### config.mk
export PLATFORM = asap7
export DESIGN_NAME = mux_scan_reg_flat
export DESIGN_NICKNAME = d
export VERILOG_FILES = /design/src/rtl/mux_scan_reg_if.sv /design/src/rtl/mux_scan_reg.sv /design/src/flat_wrapper.sv
export SDC_FILE = /design/constraint.sdc
export NUM_CORES = 1
export LEC_CHECK = 0
export ABC_AREA = 1
export ABC_CLOCK_PERIOD_IN_PS = 240
export BUFFER_PORTS_ARGS = -buffer_cell BUFx2_ASAP7_75t_R
export CORE_MARGIN = 1
export CORE_UTILIZATION = 45
export CORNER = TC
export CTS_CLUSTER_DIAMETER = 10
export DETAILED_ROUTE_END_ITERATION = 10
export MAX_ROUTING_LAYER = M5
export PLACE_DENSITY = 0.73
export SLEW_MARGIN = 20
export SYNTH_ARGS = -nofsm -noshare
export SYNTH_HDL_FRONTEND = slang
export SYNTH_SLANG_ARGS = --single-unit
### constraint.sdc
# times in ps, capacitances in fF
create_clock -name clk -period 240 [get_ports clk]
set_input_delay 24 -clock clk [delete_from_list [all_inputs] [get_ports clk]]
set_output_delay 24 -clock clk [all_outputs]
set_load 10 [all_outputs]
### src/rtl/mux_scan_reg_if.sv
// rtl/mux_scan_reg_if.sv - signal bundle between the lane bank and the registered scanning mux
interface mux_scan_reg_if #(
  parameter int N     = 16,
  parameter int W     = 1,
  parameter int SEL_W = 4
);
  logic [N*W-1:0]   I;
  logic             mode;
  logic [SEL_W-1:0] sel_in;
  logic             sel_load;
  logic             start;
  logic [SEL_W-1:0] sel_cur;
  logic [W-1:0]     y;
  logic             y_valid;
  logic             sel_err;
  logic             busy;
  logic             scan_done;

  modport master (
    output I, mode, sel_in, sel_load, start,
    input  sel_cur, y, y_valid, sel_err, busy, scan_done
  );

  modport slave (
    input  I, mode, sel_in, sel_load, start,
    output sel_cur, y, y_valid, sel_err, busy, scan_done
  );
endinterface

### src/rtl/mux_scan_reg.sv
// rtl/mux_scan_reg.sv - registered N:1 channel mux with held select and auto-scan sequencer
module mux_scan_reg #(
  parameter int N     = 16,
  parameter int W     = 1,
  parameter int SEL_W = 4,
  parameter int HOLD  = 1
) (
  input  logic           clk,
  input  logic           rst_n,
  mux_scan_reg_if.slave  bus
);
  localparam int DW = (HOLD > 1) ? $clog2(HOLD) : 1;
  localparam logic [DW-1:0]    DWELL_LAST = DW'(HOLD - 1);
  localparam logic [SEL_W-1:0] SEL_LAST   = SEL_W'(N - 1);

  typedef enum logic [1:0] {IDLE, SCAN, DONE} state_t;

  state_t           state, state_nx;
  logic [SEL_W-1:0] sel_q, sel_nx;
  logic [DW-1:0]    dwell_q, dwell_nx;
  logic             valid_q, valid_nx;
  logic [W-1:0]     y_q, y_nx;
  logic             err_q, err_nx;

  // Datapath follows whatever the select register holds, in every state.
  always_comb begin
    y_nx = '0;
    for (int k = 0; k < N; k++) begin
      if (sel_q == SEL_W'(k)) y_nx = bus.I[k*W +: W];
    end
    err_nx = ({1'b0, sel_q} >= (SEL_W+1)'(N));
  end

  always_comb begin
    state_nx = state;
    sel_nx   = sel_q;
    dwell_nx = dwell_q;
    valid_nx = 1'b0;
    case (state)
      IDLE: begin
        if (bus.start && bus.mode) begin
          state_nx = SCAN;
          sel_nx   = '0;
          dwell_nx = '0;
        end else if (bus.sel_load) begin
          sel_nx = bus.sel_in;
        end
      end
      SCAN: begin
        // Abort wins over a completing dwell, so a partial sample is never flagged valid.
        if (!bus.mode) begin
          state_nx = IDLE;
          dwell_nx = '0;
        end else if (dwell_q == DWELL_LAST) begin
          dwell_nx = '0;
          valid_nx = 1'b1;
          if (sel_q == SEL_LAST) state_nx = DONE;
          else                   sel_nx   = sel_q + SEL_W'(1);
        end else begin
          dwell_nx = dwell_q + DW'(1);
        end
      end
      DONE:    state_nx = IDLE;
      default: state_nx = IDLE;
    endcase
  end

  always_ff @(posedge clk or negedge rst_n) begin
    if (!rst_n) begin
      state   <= IDLE;
      sel_q   <= '0;
      dwell_q <= '0;
      valid_q <= 1'b0;
      y_q     <= '0;
      err_q   <= 1'b0;
    end else begin
      state   <= state_nx;
      sel_q   <= sel_nx;
      dwell_q <= dwell_nx;
      valid_q <= valid_nx;
      y_q     <= y_nx;
      err_q   <= err_nx;
    end
  end

  assign bus.sel_cur   = sel_q;
  assign bus.y         = y_q;
  assign bus.y_valid   = valid_q;
  assign bus.sel_err   = err_q;
  assign bus.busy      = (state == SCAN);
  assign bus.scan_done = (state == DONE);
endmodule

### src/flat_wrapper.sv
// flat-port wrapper written by rule: the top's interface ports become plain ports
module mux_scan_reg_flat 
#(
  parameter int N     = 16,
  parameter int W     = 1,
  parameter int SEL_W = 4,
  parameter int HOLD  = 1
)
  (clk, rst_n, bus_I, bus_mode, bus_sel_in, bus_sel_load, bus_start, bus_sel_cur, bus_y, bus_y_valid, bus_sel_err, bus_busy, bus_scan_done);
  mux_scan_reg_if #(.N(N), .W(W), .SEL_W(SEL_W)) bus_i ();
  input  logic clk;
  input  logic rst_n;
  input wire logic [$bits(bus_i.I)-1:0] bus_I;
  input wire logic [$bits(bus_i.mode)-1:0] bus_mode;
  input wire logic [$bits(bus_i.sel_in)-1:0] bus_sel_in;
  input wire logic [$bits(bus_i.sel_load)-1:0] bus_sel_load;
  input wire logic [$bits(bus_i.start)-1:0] bus_start;
  output wire logic [$bits(bus_i.sel_cur)-1:0] bus_sel_cur;
  output wire logic [$bits(bus_i.y)-1:0] bus_y;
  output wire logic [$bits(bus_i.y_valid)-1:0] bus_y_valid;
  output wire logic [$bits(bus_i.sel_err)-1:0] bus_sel_err;
  output wire logic [$bits(bus_i.busy)-1:0] bus_busy;
  output wire logic [$bits(bus_i.scan_done)-1:0] bus_scan_done;
  assign bus_i.I = bus_I;
  assign bus_i.mode = bus_mode;
  assign bus_i.sel_in = bus_sel_in;
  assign bus_i.sel_load = bus_sel_load;
  assign bus_i.start = bus_start;
  assign bus_sel_cur = bus_i.sel_cur;
  assign bus_y = bus_i.y;
  assign bus_y_valid = bus_i.y_valid;
  assign bus_sel_err = bus_i.sel_err;
  assign bus_busy = bus_i.busy;
  assign bus_scan_done = bus_i.scan_done;
  mux_scan_reg #(.N(N), .W(W), .SEL_W(SEL_W), .HOLD(HOLD)) u_core (.clk(clk), .rst_n(rst_n), .bus(bus_i));
endmodule
=== After elaboration in Yosys (flattened, before gate mapping) ===
Cells that the tools add are included.

* Register bits: 9
* Bits in latches: 0
* Bits in writable memories: 0
* ROM bits: 0
* Input port bits: 25
* Output and inout bits: 9
* Word-level logic and storage cells: 72
* Memories kept: 0

* $add $sub $neg: 2
* $mul: 0
* Divide/modulo/power cells: 0
* Magnitude comparators: 0
* Eq/ne operators: 24
* Shift operators: 0
* Multiplexer cells: 34
* Bitwise operators: 0
* Reductions and logical operators: 7

{| class="wikitable"
|+ Operators by type and width
! operator !! count
|-
| 4-bit == test (second input constant) || 8
|-
| 1-bit two-way mux || 22
|-
| 4-bit two-way mux || 5
|-
| 4-bit by 3-bit == test with 1-bit output (second input constant) || 4
|-
| 4-bit by 2-bit == test with 1-bit output (second input constant) || 2
|-
| 2-bit two-way mux || 4
|-
| 4-bit one-hot mux with 2 select lines || 1
|-
| 2-bit != test (second input constant) || 3
|-
| 3-bit by 2-bit != test with 1-bit output (second input constant) || 2
|-
| 5-bit AND reduction || 1
|-
| 4-bit by 1-bit adder with 4-bit output (second input constant) || 1
|-
| 4-bit by 1-bit == test with 1-bit output (second input constant) || 1
|-
| 4-bit zero test || 1
|-
| 2-bit one-hot mux with 2 select lines || 1
|-
| 3-bit != test (second input constant) || 1
|-
| 3-bit AND reduction || 1
|-
| 2-bit by 1-bit == test with 1-bit output (second input constant) || 1
|-
| 2-bit == test (second input constant) || 1
|-
| 2-bit zero test || 1
|-
| 2-bit by 1-bit != test with 1-bit output (second input constant) || 1
|-
| 1-bit one-hot mux with 2 select lines || 1
|-
| 2-bit AND reduction || 1
|-
| 2-bit nonzero test || 1
|-
| 1-bit adder (second input constant) || 1
|-
| 1-bit logical AND || 1
|}

=== Depth between registers and ports, before layout ===
Gate-level depths: netlist of the first run.

* Word-level depth: 17
* Mapped depth: 7
* Mapped depth without buffers: 6

=== Worst setup path before layout of the first run ===
No wires, ideal clock.

* Path kind: register to register
* Start: register u_core.state[1]
* End: register u_core.sel_q[3] (netlist: u_core.bus.sel_cur[3])
* Data arrival time: 211.0 ps
* Slack: 4.4 ps
* Stages on the path, launching flop included: 7
* Period minus slack after synthesis: 235.6 ps
* Cells stage by stage: DFFASRHQNx1 INVx1 NOR2x2 INVx2 AND3x1 AOI21x1 OAI21x1

* Word-level cells in the longest chain between the ends: 3
* Elaborated cells on any way between the ends: 9
* Classes of those cells: eq/ne (5); mux (1); reduce/logical (3)

{| class="wikitable"
|+ Ends and longest elaborated chain
! what !! RTL line !! text
|-
| start: declaration || mux_scan_reg.sv:18 || <nowiki>state_t state, state_nx;</nowiki>
|-
| start signal: assignment || mux_scan_reg.sv:77 || <nowiki>state <= state_nx;</nowiki>
|-
| 2-bit by 1-bit == test with 1-bit output * || -- ||
|-
| net bus_busy || flat_wrapper.sv:22 || <nowiki>output wire logic [$bits(bus_i.busy)-1:0] bus_busy;</nowiki>
|-
| 2-bit != test (no line) or 2-bit nonzero test (tied branches) || -- ||
|-
| 5-bit AND reduction (no line) || -- ||
|-
| end signal: assignment || mux_scan_reg.sv:78 || <nowiki>sel_q <= sel_nx;</nowiki>
|-
| end: declaration || mux_scan_reg.sv:19 || <nowiki>logic [SEL_W-1:0] sel_q, sel_nx;</nowiki>
|}

Mark *: on every way through the listed nets, which the timed path passes. The rest lies on a longest branch.
A chain may end at the register's enable or synchronous reset.

=== Worst setup path after layout of the first run ===
* Start: register u_core.state[1]
* End: output port bus_busy

* Word-level cells in the longest chain between the ends: 1

{| class="wikitable"
|+ Ends and longest elaborated chain
! what !! RTL line !! text
|-
| 2-bit by 1-bit == test with 1-bit output || mux_scan_reg.sv:90 || <nowiki>assign bus.busy = (state == SCAN);</nowiki>
|-
| end: declaration || flat_wrapper.sv:22 ||
|}

Every way passes these cells.

==> flow_summary.toml, run 1 <==
[die]
fp.dieArea_um2 = 49.01
floorplan.io_pins = 34
die_height_um = 7.001
chipWidth_um = 7.001
core_region_area_um2 = 24.14
initial_core_util_pct = 46.62
rows = 18

[critical_path]
worst_r2r_startpoint = "u_core.bus.sel_cur[0]"
worst_ep_required_time_ps = 216
cp-end-kind = "output pin"
reg2reg_slack_ps = 23
worst_r2r_path_cells = 7
worstPathMaxFanout = 5
critPathKind = "flop to output pin"
timing.rr.end = "u_core.bus.y"
cp-start-kind = "flop"
cp.arrival_ps = 211

[grt]
grt.total_usage_pct = 8.265
largest_net_degree_at_the_start_of_global_routing = 10
global_route_wire_length_before_repair_um = 408
global_route.overflow_total = 0
first_global_vias = 992

[clock_tree]
cts.sink_count = 8
cts-htree-levels = 1
cts_buffers = 3
clock_latency_late_sink_ps = 37
clock_tree.buffer_depth = 2
clock-root-buffer = "BUFx2_ASAP7_75t_R"
worst_setup_hold_path_clk_slew_ps = 17
tritoncts = "done"

[synth]
simple_logic_cell_fraction_of_the_synthesized_area_pct = 30.70
yosys.area.top_type_share_pct = 26.94
synth_top_cells_by_area = "DFFASRHQNx1_ASAP7_75t_R (27%), OAI21x1_ASAP7_75t_R (16%), NOR2x1_ASAP7_75t_R (6.2%)"
asyncSetResetFlopFracSynth_pct = 100.0
synth_comb_area_leader = "simple AND/OR/NAND/NOR gates"
yosys.cell_types.count = 23
synth_fa_ha_area_share_pct = 0
synth.yosys.seq_area_share_pct = 26.94
synth_largest_area_cell = "DFFASRHQNx1_ASAP7_75t_R"
post_synth_most_frequent_cells = "OAI21x1_ASAP7_75t_R (15), INVx1_ASAP7_75t_R (12), DFFASRHQNx1_ASAP7_75t_R (8), NOR2x1_ASAP7_75t_R (8), NAND2x1_ASAP7_75t_R (7)"
synth_area_um2 = 11.26
synth_ff_type = "DFFASRHQNx1_ASAP7_75t_R"
syn-mean-instance-area_um2 = 0.1223
area_fraction_in_compound_gates_after_synthesis_pct = 29.27
synth.most_common_cell = "OAI21x1_ASAP7_75t_R"
yosys_register_bits = 8
yosysWarnings = 1
synth_instances = 92
yosys.area_share.xor_xnor_pct = 1.425

[detailed_routing]
wl_m3_um = 117
route.detailed.wl_per_inst_um = 1.343
drt-total-wl_um = 235
vias_per_cell = 5.389
drtIter0Drc = 33
drt.antenna.violating_nets = 0
wl_m4_um = 15
via_count = 943
drcViolationCount = 0
first_pass_iters = 2
wirelength_m2_um = 77

[placed_design]
numPortBuffers = 32
placedCellCount = 169
dpl.hpwl_um = 213.6
routabilityCongestion = 0.5173

[hold_path]
hold-path-endpoint = "u_core.bus.y_valid"
worst_hold_path_type = "input pin to flop"
holdCritStartpoint = "bus_mode"
worst_hold_path.num_cells = 2

[timing]
tns_ps = 0
final_critical_period_ps = 235.2
final-setup-viol-count = 0
timing.max_slew.rel_slack_pct = 81.25
tightestPinTransition_ps = 60.00
timing.final.crit_share_pct = 98.00
maxClockFrequency_ghz = 4.252
timing_hold_violations_final = 0
skew_ps = 1.962
report.final.slew_viol_count = 0
unrepaired_setup_endpoints_after_global_routing = "false"

[power_and_ir_drop]
total_leakage_power_nw = 10.50
power.total_mw = 0.4012
power.ir.vdd_worst_mv = 9.217
powerDensity_nw_per_um2 = 25910

[flow_run]
cap_violations = 0

[run_status]
status = "finished, final reports clean"

[final_layout]
final_core_utilization_pct = 64.13
post_route_cells_drive_above_1_share_pct = 43.88
finalNonFillerCells = 175
antenna-diode-count = 0
fin_nets = 166
area_growth_from_synthesis_to_layout_pct = 37.56
[per-layer routing]
| layer | global-route usage (%) | share of wire [%] |
|---|---|---|
| M3 | 13.04 | 50 |
| M6 | - | 0 |
| M2 | 12.90 | 33 |
| M5 | 3.790 | 11 |
| M7 | - | 0 |
| M4 | 1.264 | 6.4 |
[where the power goes]
part	leakage, nW	internal (mW)	switching, mW
Sequential	1.34	0.0586	0.0206
Clock	0.205	0.0128	0.0139
Combinational	8.96	0.106	0.189
Total	10.5	0.178	0.223
[cell families (layout without fill, tap and decap cells)]
logic type | after synthesis | in the layout
and+or+nand+nor | 33 | 33
AOI/OAI and AO/OA | 29 | 29
buffers and inverters | 19 | 59
DFF | 8 | 8
other | 2 | 9
xor gates and xnor gates | 1 | 1
[registers in the layout, summed over array words and instances, names as in the netlist]
signal,count
u_core.bus.sel_cur,4
u_core.bus.y,1
u_core.bus.y_valid,1
u_core.state,2
[area by class of cell]
| class | count | area (um2) |
|---|---|---|
| repair buffers | 41 | 3.149 |
| inverters | 15 | 0.7290 |
| clock buffers | 3 | 0.2187 |
| well taps | 36 | 1.050 |
| fillers | 141 | 8.661 |
| multi-input cells | 63 | 6.911 |
| tie cells | 9 | 0.3937 |
| flip-flops and latches | 8 | 3.033 |
[worst max-delay path by stage]
stage                                startpoint                    end  slack [ps]  depth (start not counted)
after floorplan                 u_core.state[1]  u_core.bus.sel_cur[3]           4                          6
after global placement    u_core.bus.sel_cur[3]  u_core.bus.sel_cur[0]          23                          6
after detailed placement  u_core.bus.sel_cur[0]           u_core.bus.y          21                          7
after CTS                       u_core.state[1]               bus_busy           2                          4
after global routing            u_core.state[1]               bus_busy         0.2                          4
final                           u_core.state[1]               bus_busy           5                          4
[what timing repair did]
item / in CTS / in global routing
endpoints found under the setup margin: 1 / 1
endpoints found under the hold margin: 8 / 0
pin swaps: 0 / 0
setup buffers: 0 / 1
hold buffers: 2 / 0
resized for setup: 1 / 0
[through the flow]
step	hold slack [ps]	setup WS (ps)	area, um2
floorplan	2.837	4.362	11.56
global placement	24.69	22.96	15.02
detailed placement	25.22	21.34	15.02
CTS	8.206	1.791	15.40
global route	9.900	0.1552	15.48
finish	8.252	4.803	15.48
[critical path, stage by stage, from the launching register on]
cell and delay, ps:
DFFASRHQNx1_ASAP7_75t_R 73, INVx2_ASAP7_75t_R 23, NOR2x2_ASAP7_75t_R 14, BUFx3_ASAP7_75t_R 25, BUFx2_ASAP7_75t_R 36
[placed cells by master, fill, tap and decap left out]
cell type	instances
BUFx2_ASAP7_75t_R	37
OAI21x1_ASAP7_75t_R	15
INVx1_ASAP7_75t_R	11
NOR2x1_ASAP7_75t_R	8
DFFASRHQNx1_ASAP7_75t_R	8
TIEHIx1_ASAP7_75t_R	8
NAND2x1_ASAP7_75t_R	7
BUFx3_ASAP7_75t_R	6
AND3x1_ASAP7_75t_R	5
AOI21x1_ASAP7_75t_R	5
NOR2x2_ASAP7_75t_R	4
AND2x2_ASAP7_75t_R	4
AO21x1_ASAP7_75t_R	4
INVx2_ASAP7_75t_R	3
NOR3x1_ASAP7_75t_R	3
AO22x1_ASAP7_75t_R	2
NAND2x2_ASAP7_75t_R	2
OA21x2_ASAP7_75t_R	2
INVx3_ASAP7_75t_R	1
OAI22x1_ASAP7_75t_R	1
XOR2x2_ASAP7_75t_R	1
TIELOx1_ASAP7_75t_R	1
BUFx6f_ASAP7_75t_R	1
Power figures use the tool's default switching activity.
==> inputs of run 2 (changes only) <==
--- a/config.mk
+++ b/config.mk
@@ -5,7 +5,7 @@
 export SDC_FILE = /design/constraint.sdc
 export NUM_CORES = 1
 export LEC_CHECK = 0
-export ABC_AREA = 1
+export ABC_AREA = 0
 export ABC_CLOCK_PERIOD_IN_PS = 240
 export BUFFER_PORTS_ARGS = -buffer_cell BUFx2_ASAP7_75t_R
 export CORE_MARGIN = 1
@@ -14,7 +14,8 @@
 export CTS_CLUSTER_DIAMETER = 10
 export DETAILED_ROUTE_END_ITERATION = 10
 export MAX_ROUTING_LAYER = M5
-export PLACE_DENSITY = 0.73
+export PLACE_DENSITY = 0.74
+export SKIP_LAST_GASP = 1
 export SLEW_MARGIN = 20
 export SYNTH_ARGS = -nofsm -noshare
 export SYNTH_HDL_FRONTEND = slang
==> flow_summary.toml, run 2 <==
[final_layout]
antenna-diode-count = 0
multiInputGateArea_um2 = 6.036
finalNonFillerCells = 163
most_used_cells_in_the_layout_excluding_fill_and_tap_cells = "BUFx2_ASAP7_75t_R (36), INVx1_ASAP7_75t_R (9), AND2x2_ASAP7_75t_R (9)"
layout.filler_cells = 135
most_common_cell_after_layout_fill_and_taps_aside = "BUFx2_ASAP7_75t_R"
post_route_cells_drive_above_1_share_pct = 54.26
layout.cell_area.non_filler_um2 = 14.43
fin_nets = 156
ff_latch_area_um2 = 3.033
area_growth_from_synthesis_to_layout_pct = 40.03
largest_register_ffs = 4

[detailed_routing]
via_count = 913
drt-total-wl_um = 218
first_pass_iters = 2
drt.antenna.violating_nets = 0
wirelength_m2_um = 68
drtIter0Drc = 24
wl_m3_um = 104
wl_m4_um = 22
drcViolationCount = 0
route.detailed.wl_per_inst_um = 1.337
vias_per_cell = 5.601

[die]
rows = 17
fp.dieArea_um2 = 46.05
initial_core_util_pct = 47.26
floorplan.io_pins = 34
chipWidth_um = 6.786
core_region_area_um2 = 21.81
die_height_um = 6.786

[synth]
synth.yosys.seq_area_share_pct = 29.42
yosys_register_bits = 8
post_synth_most_frequent_cells = "INVx1_ASAP7_75t_R (10), AND2x2_ASAP7_75t_R (9), DFFASRHQNx1_ASAP7_75t_R (8), AO21x1_ASAP7_75t_R (6)"
yosys.area_share.xor_xnor_pct = 0
yosysWarnings = 1
synth_instances = 83
area_fraction_in_compound_gates_after_synthesis_pct = 32.39
simple_logic_cell_fraction_of_the_synthesized_area_pct = 26.17
syn-mean-instance-area_um2 = 0.1242
synth_comb_area_leader = "compound AO/OA/AOI/OAI gates"
synth_largest_area_cell = "DFFASRHQNx1_ASAP7_75t_R"
yosys.cell_types.count = 27
synth_fa_ha_area_share_pct = 0
synth_ff_type = "DFFASRHQNx1_ASAP7_75t_R"
yosys.area.top_type_share_pct = 29.42
asyncSetResetFlopFracSynth_pct = 100.0
synth.most_common_cell = "INVx1_ASAP7_75t_R"
synth_top_cells_by_area = "DFFASRHQNx1_ASAP7_75t_R (29%), AND2x2_ASAP7_75t_R (7.6%), AO21x1_ASAP7_75t_R (5.1%)"
synth_area_um2 = 10.31

[critical_path]
worst_r2r_startpoint = "u_core.bus.sel_cur[1]"
worstPathMaxFanout = 5
reg2reg_slack_ps = 17
critical_path.startpoint = "u_core.state[0]"
cp-end-kind = "output pin"
worst_ep_required_time_ps = 216
cp-start-kind = "flop"
cp.arrival_ps = 207
critPathKind = "flop to output pin"

[timing]
final-setup-viol-count = 0
final_layout_worst_hold_slack_ps = 9.261
report.final.slew_viol_count = 0
tightestPinTransition_ps = 50.64
maxClockFrequency_ghz = 4.329
skew_ps = 2.228
timing.max_slew.rel_slack_pct = 84.17
timing_hold_violations_final = 0
timing.final.crit_share_pct = 96.26
unrepaired_setup_endpoints_after_global_routing = "false"
tns_ps = 0
final_critical_period_ps = 231.0

[run_status]
status = "finished, final reports clean"

[power_and_ir_drop]
power.ir.vdd_worst_mv = 7.142
power.share.sequential_pct = 21.4
power.total_mw = 0.2315
switching_share_pct = 47.30
cellInternalPower_mw = 0.1220
comb_power_share_pct = 67.6
total_leakage_power_nw = 10.26
net-switching-power_mw = 0.1095
clock_power_share_pct = 11.0
powerDensity_nw_per_um2 = 16040

[clock_tree]
cts_buffers = 3
cts.sink_count = 8
clock_latency_late_sink_ps = 37
tritoncts = "done"
worst_setup_hold_path_clk_slew_ps = 15
clock-root-buffer = "BUFx2_ASAP7_75t_R"
clock_tree.buffer_depth = 2
cts-htree-levels = 1
post-cts-setup-buffer-count = 0

[hold_path]
worst_hold_path_type = "input pin to flop"
holdCritStartpoint = "bus_sel_in[3]"

[placed_design]
dpl.hpwl_um = 185.4
placed_area_um2 = 14.01
routabilityCongestion = 0.5328
numPortBuffers = 32
placedCellCount = 158

[grt]
global_route.overflow_total = 0
first_global_vias = 901
largest_net_degree_at_the_start_of_global_routing = 15
global_route_wire_length_before_repair_um = 371
grt.total_usage_pct = 8.541

[flow_run]
cap_violations = 0
## run 2: cell count changes after synthesis, sizes merged, moves of 3 or more
cell,before,now
OA211,0,4
NOR2,12,3
AOI21,5,2
AO32,0,3
OAI21,15,2
AO221,0,4
NAND2,9,5
AND2,4,9
NOR3,3,0
INV,15,12
## run 2: final cells by class
type	instances	area share [%]
clock buffers	3	1.515
inverters	12	3.939
multi-input cells	56	41.82
flip-flops and latches	8	21.01
well taps	34	6.869
tie cells	9	2.727
repair buffers	41	22.12
## run 2: layer usage
metal / track usage, % / share of wire, % / up-vias
M1: - / - / 374
M2: 12.97 / 31 / 451
M3: 13.02 / 48 / 62
M4: 1.540 / 10 / 26
M5: 4.631 / 10 / 0
M6: - / 0 / 0
M7: - / 0 / -
## run 2: cells by family (layout without fill, tap and decap cells)
| kind of cell | after synthesis | count (layout) |
|---|---|---|
| AOI/OAI and AO/OA | 28 | 28 |
| buffers and inverters | 17 | 56 |
| DFF | 8 | 8 |
| other | 2 | 9 |
| and+or+nand+nor | 28 | 28 |
## run 2: critical path, stage by stage, from the launching register on
cell	delay [ps]
DFFASRHQNx1_ASAP7_75t_R	67
INVx2_ASAP7_75t_R	16
BUFx3_ASAP7_75t_R	25
AND2x2_ASAP7_75t_R	30
BUFx4f_ASAP7_75t_R	30
## run 2: path summary, 6_finish.rpt
kind | end | cells past startpoint
min reg2reg | u_core.bus.sel_cur[3] | 2
max reg2reg | u_core.bus.sel_cur[0] | 4
min | u_core.bus.sel_cur[3] | 3
max | bus_busy | 4
min in group asynchronous | u_core.state[0] | 3
max in group asynchronous | u_core.bus.y | 3
## run 2: power by group through the flow
stage                     logic, mW  registers [mW]  clock network (mW)
after floorplan               0.129          0.0520                   0
after global placement        0.155          0.0503                   0
after detailed placement      0.156          0.0503                   0
after CTS                     0.157          0.0496              0.0254
after global routing          0.163          0.0500              0.0270
final                         0.156          0.0496              0.0254
## run 2: what timing repair did
action                                 4_1_cts  5_1_grt
pin swaps                                    0        0
setup endpoints to repair                    1        1
gates resized for setup                      1        2
hold buffers                                 2        0
endpoints found under the hold margin        8        0
## run 2: through the flow
stage          setup slack, ps  util, %
2_1_floorplan            3.319        -
3_3_place_gp             20.12    64.24
3_5_place_dp             19.31    64.24
4_1_cts                  4.320    65.98
5_1_grt                  3.346    66.18
6_report                 8.988    66.18
==> inputs of run 3 (changes only) <==
--- a/config.mk
+++ b/config.mk
@@ -7,14 +7,14 @@
 export LEC_CHECK = 0
 export ABC_AREA = 0
 export ABC_CLOCK_PERIOD_IN_PS = 240
-export BUFFER_PORTS_ARGS = -buffer_cell BUFx2_ASAP7_75t_R
 export CORE_MARGIN = 1
 export CORE_UTILIZATION = 45
 export CORNER = TC
 export CTS_CLUSTER_DIAMETER = 10
 export DETAILED_ROUTE_END_ITERATION = 10
+export DONT_BUFFER_PORTS = 1
 export MAX_ROUTING_LAYER = M5
-export PLACE_DENSITY = 0.74
+export PLACE_DENSITY = 0.6
 export SKIP_LAST_GASP = 1
 export SLEW_MARGIN = 20
 export SYNTH_ARGS = -nofsm -noshare
==> flow_summary.toml, run 3 (synthesis results as in run 2) <==
[hold_path]
hold-path-endpoint = "u_core.state[0]"
holdCritStartpoint = "bus_mode"
worst_hold_path_type = "input pin to flop"
worst_hold_path.num_cells = 2

[timing]
skew_ps = 1.746
timing.max_slew.rel_slack_pct = 70.04
maxClockFrequency_ghz = 4.272
final_critical_period_ps = 234.1
tightestPinTransition_ps = 95.86
final-setup-viol-count = 0
report.final.slew_viol_count = 0
unrepaired_setup_endpoints_after_global_routing = "false"
timing_hold_violations_final = 0
setup_ws_ps = 5.904
timing.final.crit_share_pct = 97.54
tns_ps = 0

[grt]
global_route.overflow_total = 0
global_route_wire_length_before_repair_um = 344
first_global_vias = 818
largest_net_degree_at_the_start_of_global_routing = 11
grt.total_usage_pct = 7.859

[critical_path]
critPathKind = "flop to flop"
cp.arrival_ps = 255
worstPathMaxFanout = 5
cp-end-kind = "flop"
reg2reg_slack_ps = 6
worst_r2r_startpoint = "u_core.bus.sel_cur[1]"
timing.rr.end = "u_core.bus.sel_cur[0]"
worst_ep_required_time_ps = 261
cp-start-kind = "flop"
worst_r2r_path_cells = 4

[power_and_ir_drop]
net-switching-power_mw = 0.1072
powerDensity_nw_per_um2 = 17650
switching_share_pct = 47.65
clock_power_share_pct = 11.1
power.ir.vdd_worst_mv = 7.473
power.share.sequential_pct = 23.3
comb_power_share_pct = 65.7
cellInternalPower_mw = 0.1177
total_leakage_power_nw = 8.719

[placed_design]
routabilityCongestion = 0.5295
post-place-ws_ps = 9.065
dpl.hpwl_um = 177.1
numPortBuffers = 0

[detailed_routing]
drt.antenna.violating_nets = 0
drt-total-wl_um = 209
via_count = 796
route.detailed.wl_per_inst_um = 1.493
vias_per_cell = 5.686
first_pass_iters = 3
drtIter0Drc = 16
drcViolationCount = 0

[final_layout]
layout.filler_cells = 144
most_used_cells_in_the_layout_excluding_fill_and_tap_cells = "BUFx3_ASAP7_75t_R (13), INVx1_ASAP7_75t_R (9), AND2x2_ASAP7_75t_R (9)"
largest_register_ffs = 4
post_route_cells_drive_above_1_share_pct = 44.34
area_growth_from_synthesis_to_layout_pct = 23.62
antenna-diode-count = 0
most_common_cell_after_layout_fill_and_taps_aside = "BUFx3_ASAP7_75t_R"
fin_nets = 133

[clock_tree]
clock_latency_late_sink_ps = 36
clock-root-buffer = "BUFx2_ASAP7_75t_R"
cts_buffers = 3
cts-htree-levels = 1
tritoncts = "done"
clock_tree.buffer_depth = 2
cts.sink_count = 8
worst_setup_hold_path_clk_slew_ps = 14

[die]
rows = 17
chipWidth_um = 6.786
initial_core_util_pct = 47.26
core_region_area_um2 = 21.81
floorplan.io_pins = 34
fp.dieArea_um2 = 46.05
die_height_um = 6.786

[run_status]
status = "finished, final reports clean"

[flow_run]
cap_violations = 0
==> run 3: cell types whose count changed in the layout (fill, tap and decap cells not counted), sizes merged <==
cell / change
BUF: -23
==> run 3: layout make-up <==
type                            count  area, um2  area share (%)
Clock buffer                        3     0.2187           1.716
Multi-Input combinational cell     56      6.036           47.37
Tap cell                           34     0.9914           7.780
Inverter                           12     0.5686           4.462
Sequential cell                     8      3.033           23.80
Tie cell                            9     0.3937           3.089
Timing Repair Buffer               18      1.502           11.78
==> run 3: routing by layer <==
| layer | wire length (um) | share of wire (%) | global-route usage (%) |
|---|---|---|---|
| M7 | 0 | 0 | - |
| M6 | 0 | 0 | - |
| M5 | 22 | 11 | 3.941 |
| M4 | 12 | 5.7 | 1.732 |
| M3 | 91 | 44 | 10.47 |
| M2 | 83 | 40 | 13.72 |
==> run 3: worst max path at each step <==
stage,start,endpoint
6_report,u_core.bus.sel_cur[1],u_core.bus.sel_cur[0]
5_1_grt,u_core.bus.sel_cur[1],u_core.bus.sel_cur[0]
4_1_cts,u_core.bus.sel_cur[1],u_core.bus.sel_cur[0]
3_5_place_dp,u_core.bus.sel_cur[1],u_core.bus.sel_cur[0]
3_3_place_gp,u_core.bus.sel_cur[1],u_core.bus.sel_cur[0]
2_1_floorplan,u_core.state[0],u_core.bus.sel_cur[2]
==> run 3: worst max-delay path, stage by stage (launching register included) <==
cell and delay [ps]:
DFFASRHQNx1_ASAP7_75t_R 76, OR4x2_ASAP7_75t_R 59, NAND3x2_ASAP7_75t_R 26, AO221x1_ASAP7_75t_R 34, AO22x2_ASAP7_75t_R 23
==> run 3: per-stage QoR <==
stage	util [%]	total power [mW]	cell area, um2	hold slack (ps)	std cells
3_5_place_dp	55.68	0.1985	12.15	2.962	132
3_3_place_gp	55.68	0.1982	12.15	2.977	132
5_1_grt	58.42	0.2332	12.74	1.728	140
6_report	58.42	0.2249	12.74	3.514	140
4_1_cts	58.36	0.2256	12.73	3.157	140
2_1_floorplan	-	0.1811	10.61	2.837	90
==> run 3: timing repair <==
action,4_1_cts,5_1_grt
setup endpoints to repair,0,1
setup buffers,0,0
hold buffers,5,0
resized for setup,0,1
endpoints found under the hold margin,11,0
==> run 3: power by group through the flow <==
stage               Combinational (mW)  Sequential (mW)  Clock, mW
floorplan                        0.129           0.0520          0
global placement                 0.145           0.0529          0
detailed placement               0.146           0.0530          0
CTS                              0.148           0.0523     0.0254
global route                     0.153           0.0530     0.0271
finish                           0.148           0.0524     0.0249
